### src/rtl/core_pkg.sv
// Shared fetch-side types: data widths, fetch FSM states and the buffered instruction entry.
package core_pkg;

    localparam int XLEN = 32;
    localparam int ILEN = 32;

    typedef enum logic {
        RUN  = 1'b0,
        HALT = 1'b1
    } fetch_state_t;

    typedef struct packed {
        logic            fault;
        logic [XLEN-1:0] pc;
        logic [ILEN-1:0] data;
    } fetch_entry_t;

    // Instruction fetches are always word aligned; the low two address bits are dropped.
    function automatic logic [XLEN-1:0] align_pc(input logic [XLEN-1:0] pc);
        return pc & ~XLEN'(3);
    endfunction

endpackage

### src/rtl/fetch_fifo.sv
// Synchronous FIFO of arbitrary entry type; used both as the instruction buffer and the tag queue.
module fetch_fifo #(
    parameter int  DEPTH = 4,
    parameter type T     = logic [31:0]
) (
    input  logic                         clk,
    input  logic                         rst,
    input  logic                         clr,
    input  logic                         push,
    input  T                             push_data,
    input  logic                         pop,
    output T                             head,
    output logic                         full,
    output logic                         empty,
    output logic [$clog2(DEPTH+1)-1:0]   count
);

    localparam int AW = $clog2(DEPTH);
    localparam int CW = $clog2(DEPTH + 1);

    T               mem [DEPTH];
    logic [AW-1:0]  wr_ptr;
    logic [AW-1:0]  rd_ptr;
    logic           do_push;
    logic           do_pop;

    assign empty   = (count == '0);
    assign full    = (count == CW'(DEPTH));
    assign do_pop  = pop && !empty;
    // A full FIFO still takes a push when the head leaves in the same cycle.
    assign do_push = push && (!full || do_pop);
    assign head    = mem[rd_ptr];

    always_ff @(posedge clk) begin
        if (rst || clr) begin
            wr_ptr <= '0;
            rd_ptr <= '0;
            count  <= '0;
        end else begin
            if (do_push) wr_ptr <= wr_ptr + AW'(1);
            if (do_pop)  rd_ptr <= rd_ptr + AW'(1);
            if (do_push && !do_pop)
                count <= count + CW'(1);
            else if (do_pop && !do_push)
                count <= count - CW'(1);
        end
    end

    always_ff @(posedge clk) begin
        if (do_push && !clr)
            mem[wr_ptr] <= push_data;
    end

endmodule

### src/rtl/ifetch.sv
// Instruction fetch: issues word-aligned requests under a credit limit, buffers in-order
// responses for decode, drops stale responses after a redirect and halts on an access fault.
module ifetch
    import core_pkg::*;
#(
    parameter logic [XLEN-1:0] RESET_PC  = 32'h0000_0000,
    parameter int              BUF_DEPTH = 4
) (
    input  logic             clk,
    input  logic             rst,
    input  logic             redirect_valid,
    input  logic [XLEN-1:0]  redirect_pc,
    output logic             imem_req_valid,
    input  logic             imem_req_ready,
    output logic [XLEN-1:0]  imem_req_addr,
    input  logic             imem_rsp_valid,
    input  logic [ILEN-1:0]  imem_rsp_data,
    input  logic             imem_rsp_err,
    output logic             inst_valid,
    input  logic             inst_ready,
    output logic [ILEN-1:0]  inst_data,
    output logic [XLEN-1:0]  inst_pc,
    output logic             inst_fault
);

    localparam int CW = $clog2(BUF_DEPTH + 1);

    fetch_state_t    state;
    fetch_state_t    state_next;
    logic [XLEN-1:0] fetch_pc;
    logic [CW-1:0]   drop_cnt;
    logic [CW-1:0]   tag_count;
    logic [CW-1:0]   buf_count;
    logic [CW:0]     occupancy;
    logic [XLEN-1:0] tag_pc;
    logic            tag_full;
    logic            tag_empty;
    logic            buf_full;
    logic            buf_empty;
    fetch_entry_t    buf_head;
    fetch_entry_t    buf_wdata;
    logic            req_fire;
    logic            rsp_accept;
    logic            rsp_keep;
    logic            buf_pop;

    // Dropped responses still hold a credit until they return, so they are part of inflight.
    assign occupancy      = {1'b0, tag_count} + {1'b0, buf_count};
    assign imem_req_valid = !rst && (state == RUN) && !tag_full && !buf_full
                            && (occupancy < (CW+1)'(BUF_DEPTH));
    assign imem_req_addr  = fetch_pc;
    assign req_fire       = imem_req_valid && imem_req_ready;

    assign rsp_accept = imem_rsp_valid && !tag_empty;
    assign rsp_keep   = rsp_accept && (drop_cnt == '0) && !redirect_valid;
    assign buf_pop    = inst_valid && inst_ready;

    always_comb begin
        buf_wdata       = '0;
        buf_wdata.fault = imem_rsp_err;
        buf_wdata.pc    = tag_pc;
        buf_wdata.data  = imem_rsp_data;
    end

    fetch_fifo #(
        .DEPTH (BUF_DEPTH),
        .T     (logic [XLEN-1:0])
    ) u_tag_q (
        .clk       (clk),
        .rst       (rst),
        .clr       (1'b0),
        .push      (req_fire),
        .push_data (fetch_pc),
        .pop       (rsp_accept),
        .head      (tag_pc),
        .full      (tag_full),
        .empty     (tag_empty),
        .count     (tag_count)
    );

    fetch_fifo #(
        .DEPTH (BUF_DEPTH),
        .T     (fetch_entry_t)
    ) u_inst_buf (
        .clk       (clk),
        .rst       (rst),
        .clr       (redirect_valid),
        .push      (rsp_keep),
        .push_data (buf_wdata),
        .pop       (buf_pop),
        .head      (buf_head),
        .full      (buf_full),
        .empty     (buf_empty),
        .count     (buf_count)
    );

    always_ff @(posedge clk) begin
        if (rst)
            fetch_pc <= RESET_PC;
        else if (redirect_valid)
            fetch_pc <= align_pc(redirect_pc);
        else if (req_fire)
            fetch_pc <= fetch_pc + XLEN'(4);
    end

    // Everything still outstanding at a redirect, including this cycle's handshake, is stale.
    always_ff @(posedge clk) begin
        if (rst)
            drop_cnt <= '0;
        else if (redirect_valid)
            drop_cnt <= tag_count + CW'(req_fire) - CW'(rsp_accept);
        else if (rsp_accept && (drop_cnt != '0))
            drop_cnt <= drop_cnt - CW'(1);
    end

    always_ff @(posedge clk) begin
        if (rst)
            state <= RUN;
        else
            state <= state_next;
    end

    always_comb begin
        state_next = state;
        if (redirect_valid)
            state_next = RUN;
        else if (rsp_keep && imem_rsp_err)
            state_next = HALT;
    end

    assign inst_valid = !rst && !buf_empty;
    assign inst_data  = inst_valid ? buf_head.data  : '0;
    assign inst_pc    = inst_valid ? buf_head.pc    : '0;
    assign inst_fault = inst_valid ? buf_head.fault : 1'b0;

endmodule

### config.mk
export PLATFORM = ihp-sg13g2
export DESIGN_NAME = ifetch
export DESIGN_NICKNAME = d
export VERILOG_FILES = /design/src/rtl/core_pkg.sv /design/src/rtl/fetch_fifo.sv /design/src/rtl/ifetch.sv
export SDC_FILE = /design/constraint.sdc
export NUM_CORES = 1
export LEC_CHECK = 0
export BUFFER_PORTS_ARGS = -buffer_cell sg13g2_buf_2
export CAP_MARGIN = 20
export CORE_MARGIN = 20
export CORE_UTILIZATION = 45
export DETAILED_ROUTE_END_ITERATION = 12
export PLACE_DENSITY = 0.67
export SLEW_MARGIN = 20
export SYNTH_ARGS = -nofsm -noshare
export SYNTH_HDL_FRONTEND = slang
export SYNTH_SLANG_ARGS = --single-unit
### constraint.sdc
create_clock -name clk -period 1.45 [get_ports clk]
set_input_delay 0.0725 -clock clk [delete_from_list [all_inputs] [get_ports clk]]
set_output_delay 0.0725 -clock clk [all_outputs]
set_load 0.02 [all_outputs]
==> out/metrics.cfg, run 1 <==
[outcome]
status = finished, final reports clean

[global_routing]
antenna_found_initial = 0
grt_use_total = 0.0770
first_global_vias = 13612
grt_max_degree = 9
grt_overflow = 0
grt_pass1_wl_um = 98200

[logic_synthesis]
synth.area.mux_share = 0.279
postSynthCellCount = 1411
synth.avg_cell_area_um2 = 26.3
synth_compound_area_frac = 0.0224
syn-cell-area_um2 = 37100
yosys.area_share.simple = 0.0614
ys_seq_elements = 424
synth_cell_type_count = 39
ys_warn_count = 1
synthXorXnorAreaFrac = 0.00939
synth_comb_area_leader = multiplexers
ys_seq_area_frac = 0.560

[layout]
final_net_count = 2248
area_delta_synth_final_pct = 23.3
final_cells = 2178
nFillCells = 4022
finalCoreUtilization = 0.563
n_antenna_cell = 0
drive_gt1_frac = 0.169

[worst_setup_path]
critPathCaptureType = flop
crit_type = flop to flop
r2r_cells = 8
r2r_slack_ps = 50
r2r_start = u_tag_q.count[2]
cp-endpoint = u_inst_buf.mem[3][47]
crit_start = u_tag_q.count[2]
required_ps = 1610
startpoint_type = flop
r2r_end = u_inst_buf.mem[3][47]
path_max_fanout = 8
crit_arrival_ps = 1560

[timing]
hold_viol_final = 0
finalMaxSlewViolations = 0
maxClockFrequency_mhz = 716
final-setup-viol-count = 0
period_needed_ps = 1400
rsz0062_at_grt = yes
clock-skew-final_ps = 7.54
period_share = 0.963
tightest_slew_ps = 252
fin_tns_setup_ps = 0
slew_headroom = 0.900
drv_fanout = 0

[power_and_ir_drop]
ir_drop_mv = 11.4
power_leakage_nw = 2570
p_per_area_nw_per_um2 = 659
finalPower_mw = 30.1

[place]
post-place-cells = 2043
dpl.hpwl_um = 48300
gp_congestion = 0.522
io_buffers = 163

[floorplanning]
rows = 75
dieArea_um2 = 107000
core_area_um2 = 81200
die_w_um = 327
ios = 170
start_util = 0.457
die_h_um = 327
nWellTaps = 0

[detailed_routing]
top_layer_used = Metal4
wl_per_cell_um = 29.3
vias = 12188
postRouteAntennaNets = 0
wirelength_um = 63700
vias_per_cell = 5.60
drc = 0
metal2_length_um = 34300
route.metal4.wl_um = 437
drtIter0Drc = 601
metal3_length_um = 29000
firstDrtPassIters = 4

[cts]
cts_buffers = 62
cts-root-buf = buf_16
clk_latency_ps = 280
numClockSinks = 424
path_clk_slew_ps = 30
cts-htree-levels = 3
cts.path.max_buffers = 3
cts_tree = done

[min_path]
whs_path_depth = 3
hp-class = primary input to flop

[flow_run]
max_cap_viol_count = 0

worst min path at each step:
stage,start,endpoint,slack [ps]
4_1_cts,redirect_pc[31],imem_req_addr[31],3
3_3_place_gp,redirect_pc[2],imem_req_addr[2],270
5_1_grt,redirect_pc[16],imem_req_addr[16],20
3_5_place_dp,redirect_pc[2],imem_req_addr[2],280
6_report,redirect_pc[31],imem_req_addr[31],50
2_1_floorplan,redirect_pc[2],imem_req_addr[2],180
final cells by class:
type	instances	area, um^2	share of cell area
tie	428	3110	0.0679
multi-input combinational	810	13900	0.303
clock buffer	65	2950	0.0645
sequential	424	20800	0.454
inverter	20	109	0.00238
timing repair buffer	431	4930	0.108
logic make-up (layout without fill, tap and decap cells):
kind of cell,Yosys count,count (layout)
AO/OA/AOI/OAI,84,84
XOR/XNOR,24,24
buffers and inverters,175,516
flip-flops,424,424
multiplexers,468,468
other,2,428
AND/OR/NAND/NOR,234,234
metrics by stage:
stage	hold WS, ps	instance area [um^2]	setup WS, ps
after floorplan	182	40200	19.8
after global placement	266	41300	-6.75
after detailed placement	275	41300	-11.1
after CTS	3.13	45300	-3.44
after global routing	18.0	45700	-5.11
final	47.1	45700	53.2
registers in the layout, summed over array words and instances, names as in the netlist, named ones only:
| register | count |
|---|---|
| u_inst_buf.rd_ptr | 2 |
| state | 1 |
| u_tag_q.wr_ptr | 2 |
| drop_cnt | 3 |
| u_inst_buf.count | 3 |
| u_tag_q.mem | 120 |
| u_tag_q.rd_ptr | 2 |
| u_inst_buf.wr_ptr | 2 |
| u_tag_q.count | 3 |
| imem_req_addr | 30 |
| u_inst_buf.mem | 252 |
Yosys cell counts, drive strengths merged:
master  instances  share of area
or4             3         0.0012
a21oi          41          0.011
and2           71          0.017
or2            10         0.0024
nor2b           3        0.00073
a21o            1        0.00034
mux2          375           0.18
nor2           36         0.0071
nand2          20         0.0040
xor2            4         0.0016
a22oi           3        0.00088
nand3b          2        0.00068
or3             4         0.0014
nor4           18         0.0070
o21ai          32         0.0078
dfrbpq        424           0.56
a221oi          7         0.0027
nor3           19         0.0050
xnor2          20         0.0078
and4           15         0.0059
tiehi           1        0.00020
mux4           93          0.096
nand3          20         0.0049
inv            20         0.0029
tielo           1        0.00020
buf           155          0.065
nand4           8         0.0023
nand2b          5         0.0012
timing repair:
item	CTS	global route
setup buffers	0	10
hold buffers	60	0
endpoints found under the setup margin	51	286
gates resized for setup	17	58
endpoints found under the hold margin	156	0
pin swaps	1	6
power by group:
part	internal, mW	total (mW)	switching [mW]
registers	17.4	17.8	0.395
logic	1.47	2.41	0.940
clock network	6.51	9.90	3.38
total	25.4	30.1	4.72
cell usage in the layout, fill, tap and decap left out, types with 29 or more instances in the layout:
master / instances
tiehi: 424
dfrbpq_1: 418
mux2_1: 375
buf_2: 200
buf_1: 103
mux4_1: 93
buf_16: 67
and2_1: 65
dlygate4sd3_1: 60
a21oi_1: 37
buf_8: 37
nor2_1: 33
o21ai_1: 32
buf_4: 29
critical path: stages, from the launching register on:
cell and delay [ps]:
dfrbpq_2 190, or3_2 90, and4_2 200, and2_2 160, nand3_1 190, buf_8 140
buf_8 80, buf_16 80, mux2_1 140
metal layers:
metal	vias up	GRT usage
Metal1	6635	-
Metal2	5459	0.186
Metal3	94	0.128
Metal4	0	0.0000397
Metal5	-	0
Power figures use the tool's default switching activity.
==> run 2, diff against run 1 <==
- CORE_MARGIN: 20 -> 25
==> run 2 against run 1 <==
Compared with the run above:
- wire length rose by 2.8%
- design area fell by 0.10%
- core utilization fell by 0.058 points
- critical path type unchanged
- first-iteration DRC count fell by 6.7%
- power rose by 0.18%
==> out/metrics.cfg, run 2 (same netlist as run 1, synthesis figures left out) <==
[detailed_routing]
route.metal4.wl_um = 736
wl_per_cell_um = 30.0
drtIter0Drc = 561
postRouteAntennaNets = 0
firstDrtPassIters = 4
metal3_length_um = 29500
metal2_length_um = 35200
vias_per_cell = 5.62
drc = 0
wirelength_um = 65500
vias = 12282

[power_and_ir_drop]
finalPower_mw = 30.2
p_per_area_nw_per_um2 = 661
ir_drop_mv = 6.84
power_leakage_nw = 2580

[cts]
cts-htree-levels = 3
path_clk_slew_ps = 30
numClockSinks = 424
cts_buffers = 62
clk_latency_ps = 280
cts-root-buf = buf_16
cts.path.max_buffers = 3
cts_tree = done

[timing]
period_needed_ps = 1410
tightest_slew_ps = 257
worst_slack_ps = 37.0
hold_viol_final = 0
drv_fanout = 0
fin_tns_setup_ps = 0
maxClockFrequency_mhz = 708
period_share = 0.974
slew_headroom = 0.898
rsz0062_at_grt = yes
final-setup-viol-count = 0
finalMaxSlewViolations = 0
clock-skew-final_ps = 6.81

[layout]
area_delta_synth_final_pct = 23.2
n_antenna_cell = 0
nFillCells = 3985
final_cells = 2184
drive_gt1_frac = 0.165
layout_commonest_cell = tiehi
final_cell_mix = tiehi (424), dfrbpq_1 (415), mux2_1 (375)
largest_reg_flops = 252
final_net_count = 2254
regMostFlops = u_inst_buf.mem

[global_routing]
grt_overflow = 0
antenna_found_initial = 0
grt_pass1_wl_um = 100000
first_global_vias = 13689
grt_use_total = 0.0749
grt_max_degree = 9

[floorplanning]
start_util = 0.457
die_h_um = 337
ios = 170
nWellTaps = 0
rows = 75
dieArea_um2 = 114000
core_area_um2 = 81200
die_w_um = 337

[place]
dpl.hpwl_um = 49300
gp_congestion = 0.533
post-place-cells = 2037
place_ws_ps = -119
io_buffers = 163

[worst_setup_path]
crit_type = flop to flop
required_ps = 1610
critPathCaptureType = flop
crit_arrival_ps = 1570
startpoint_type = flop
path_max_fanout = 8

[outcome]
status = finished, final reports clean

[flow_run]
max_cap_viol_count = 0

[min_path]
hp-class = primary input to flop

-- run 2: metal layers --
| metal | global-route usage | part of all wire | up-vias |
|---|---|---|---|
| Metal2 | 0.182 | 0.54 | 5501 |
| Metal3 | 0.123 | 0.45 | 130 |
| Metal1 | - | - | 6649 |
| Metal5 | 0 | 0.000046 | - |
| Metal4 | 0.000601 | 0.011 | 2 |
-- run 2: critical path, cell delays in order (launching register included) --
cell and delay [ps]:
dfrbpq_2 190, or3_2 100, and4_2 200, nand3_1 150, buf_1 110, or2_1 120
buf_4 110, buf_8 90, buf_8 90, mux2_1 130
-- run 2: metrics by stage --
stage	hold WS (ps)	area (um^2)	utilization
floorplan	182	40200	-
global placement	268	41300	0.508
detailed placement	275	41300	0.508
CTS	0.456	45400	0.559
global route	13.8	45700	0.562
finish	51.5	45700	0.562
-- run 2: power breakdown --
group	switching (mW)	internal, mW
combinational	0.968	1.46
sequential	0.405	17.4
clock	3.40	6.51
-- run 2: timing repair --
item,in CTS,in global routing
setup buffers,10,12
hold buffers,61,0
hold endpoints to repair,157,0
resized for setup,30,31
pin swaps,3,10
endpoints found under the setup margin,72,302
-- run 2: path summary, 6_finish.rpt --
kind | startpoint | endpoint | slack [ps] | cells past startpoint
worst max-delay path | u_tag_q.count[1] | u_inst_buf.mem[1][45] | 40 | 9
worst min-delay path | redirect_pc[31] | imem_req_addr[31] | 50 | 3
worst max register to register | u_tag_q.count[1] | u_inst_buf.mem[1][45] | 40 | 9
worst min register to register | state | state | 310 | 2
-- run 2: cell type report --
type / count / area [um^2] / share of cell area
Sequential cell: 424 / 20800 / 0.455
Multi-Input combinational cell: 810 / 13800 / 0.303
Timing Repair Buffer: 437 / 4900 / 0.107
Tie cell: 428 / 3110 / 0.0680
Clock buffer: 65 / 2950 / 0.0645
Inverter: 20 / 109 / 0.00238
==> run 3, diff against run 2 <==
--- a/config.mk
+++ b/config.mk
@@ -12,3 +12,3 @@
 export DETAILED_ROUTE_END_ITERATION = 12
-export PLACE_DENSITY = 0.67
+export PLACE_DENSITY = 0.72
 export SLEW_MARGIN = 20
==> constraint.sdc (replaced) <==
create_clock -name clk -period 1.45 [get_ports clk]
set_input_delay 0 -clock clk [delete_from_list [all_inputs] [get_ports clk]]
set_output_delay 0 -clock clk [all_outputs]
set_load 0.02 [all_outputs]
==> run 3 against run 2 <==
Compared with the run above:
- via count grew 1.1%
- clock power is essentially flat
- register-to-register slack gained 20 ps
- sequential cell count is the same
- worst hold slack gained 46 ps
- die area is the same
- global-route usage shrank 0.074 points
==> out/metrics.cfg, run 3 (same netlist as run 1, synthesis figures left out) <==
[layout]
final_cells = 2185
largest_reg_flops = 252
nFillCells = 4022
n_antenna_cell = 0
area_delta_synth_final_pct = 23.2
drive_gt1_frac = 0.166
final_net_count = 2255
final_cell_mix = tiehi (424), dfrbpq_1 (419), mux2_1 (375)
fin_area_um2 = 45700
register_area_um2 = 20800
regMostFlops = u_inst_buf.mem
multi_input_area_um2 = 13900
layout_commonest_cell = tiehi

[cts]
cts_tree = done
clk_latency_ps = 290
cts-root-buf = buf_16
cts-htree-levels = 3
numClockSinks = 424
cts.path.max_buffers = 3
path_clk_slew_ps = 20
cts_buffers = 62

[flow_run]
max_cap_viol_count = 0

[outcome]
status = finished, final reports clean

[detailed_routing]
postRouteAntennaNets = 0
firstDrtPassIters = 5
vias = 12411
drtIter0Drc = 557
wl_per_cell_um = 29.7
drc = 0
wirelength_um = 64900
vias_per_cell = 5.68

[worst_setup_path]
crit_arrival_ps = 1560
path_max_fanout = 7
critPathCaptureType = flop
crit_type = flop to flop
required_ps = 1620
max_stage_delay_ps = 300
r2r_start = imem_req_addr[5]
startpoint_type = flop
cp_slowest_cell = or4_1
cp_cell_sequence = nand3_1 -> or4_1 -> buf_1 -> nor4_1 -> xnor2_1 -> a21oi_1
crit_start = imem_req_addr[5]

[power_and_ir_drop]
power_leakage_nw = 2570
ir_drop_mv = 9.64
p_int_mw = 25.4
p_sw_mw = 4.78
finalPower_mw = 30.2
comb_power_share = 0.082
p_per_area_nw_per_um2 = 661
sw_frac_of_total = 0.158
clkPwrFrac = 0.327
seqPwrFrac = 0.591

[timing]
drv_fanout = 0
tightest_slew_ps = 237
period_share = 0.963
fin_tns_setup_ps = 0
finalMaxSlewViolations = 0
worst_slack_ps = 53.5
clock-skew-final_ps = 12.9
final-setup-viol-count = 0
slew_headroom = 0.905
period_needed_ps = 1400
hold_viol_final = 0
maxClockFrequency_mhz = 716

[global_routing]
grt_pass1_wl_um = 99300
grt_max_degree = 9
grt_overflow = 0
grt_use_total = 0.0742
antenna_found_initial = 0
first_global_vias = 13651

[min_path]
hp-class = primary input to flop
hold_path_startpoint = redirect_valid

[floorplanning]
ios = 170
nWellTaps = 0
start_util = 0.457
dieArea_um2 = 114000
die_h_um = 337
rows = 75
core_area_um2 = 81200
die_w_um = 337

[place]
place_ws_ps = -1.71
io_buffers = 163
place_area_um2 = 41300
gp_congestion = 0.540
dpl.hpwl_um = 49400
post-place-cells = 2040

-- run 3: cell count changes in the layout (fill, tap and decap cells not counted), sizes merged --
| cell | delta |
|---|---|
| dlygate4sd3 | +5 |
| buf | -4 |
-- run 3: routing by layer --
metal / vias up / wire length (um) / global-route usage
Metal1: 6649 / - / -
Metal2: 5616 / 35200 / 0.182
Metal3: 146 / 28900 / 0.121
Metal4: 0 / 782 / 0
Metal5: - / 0 / 0
-- run 3: worst paths after layout --
check / to / slack [ps] / cells past startpoint
max: imem_req_addr[19] / 50 / 6
min: imem_req_addr[18] / 100 / 4
max reg2reg: imem_req_addr[19] / 50 / 6
min reg2reg: u_tag_q.mem[0][18] / 310 / 1
-- run 3: per-stage QoR --
step | hold slack [ps] | utilization
finish | 97.9 | 0.563
global route | 39.5 | 0.563
CTS | 32.8 | 0.559
detailed placement | 190 | 0.509
global placement | 190 | 0.509
floorplan | 110 | -
-- run 3: worst max-delay path: cells and delay by family, from the launching register on --
| family | cells | cell delay, ps |
|---|---|---|
| compound gates | 1 | 80 |
| xor+xnor | 1 | 140 |
| buf+inv | 1 | 150 |
| flops | 1 | 180 |
| simple gates | 3 | 730 |
-- run 3: repair_timing --
action	4_1_cts	5_1_grt
gates resized for setup	17	34
setup endpoints to repair	76	324
setup buffers	1	13
endpoints found under the hold margin	170	0
pin swaps	1	6
hold buffers	66	0
-- run 3: final cells by class --
cell class                      count  area share
Tie cell                          428      0.0679
Multi-Input combinational cell    810       0.304
Sequential cell                   424       0.455
Timing Repair Buffer              438       0.107
Inverter                           20     0.00238
Clock buffer                       65      0.0645
-- run 3: power by group through the flow --
stage               Sequential (mW)  Combinational, mW  Clock [mW]
floorplan                      17.8               1.81           0
global placement               17.9               2.30           0
detailed placement             18.0               2.35           0
CTS                            17.8               2.49        9.99
global route                   17.9               2.72        10.4
finish                         17.8               2.48        9.89
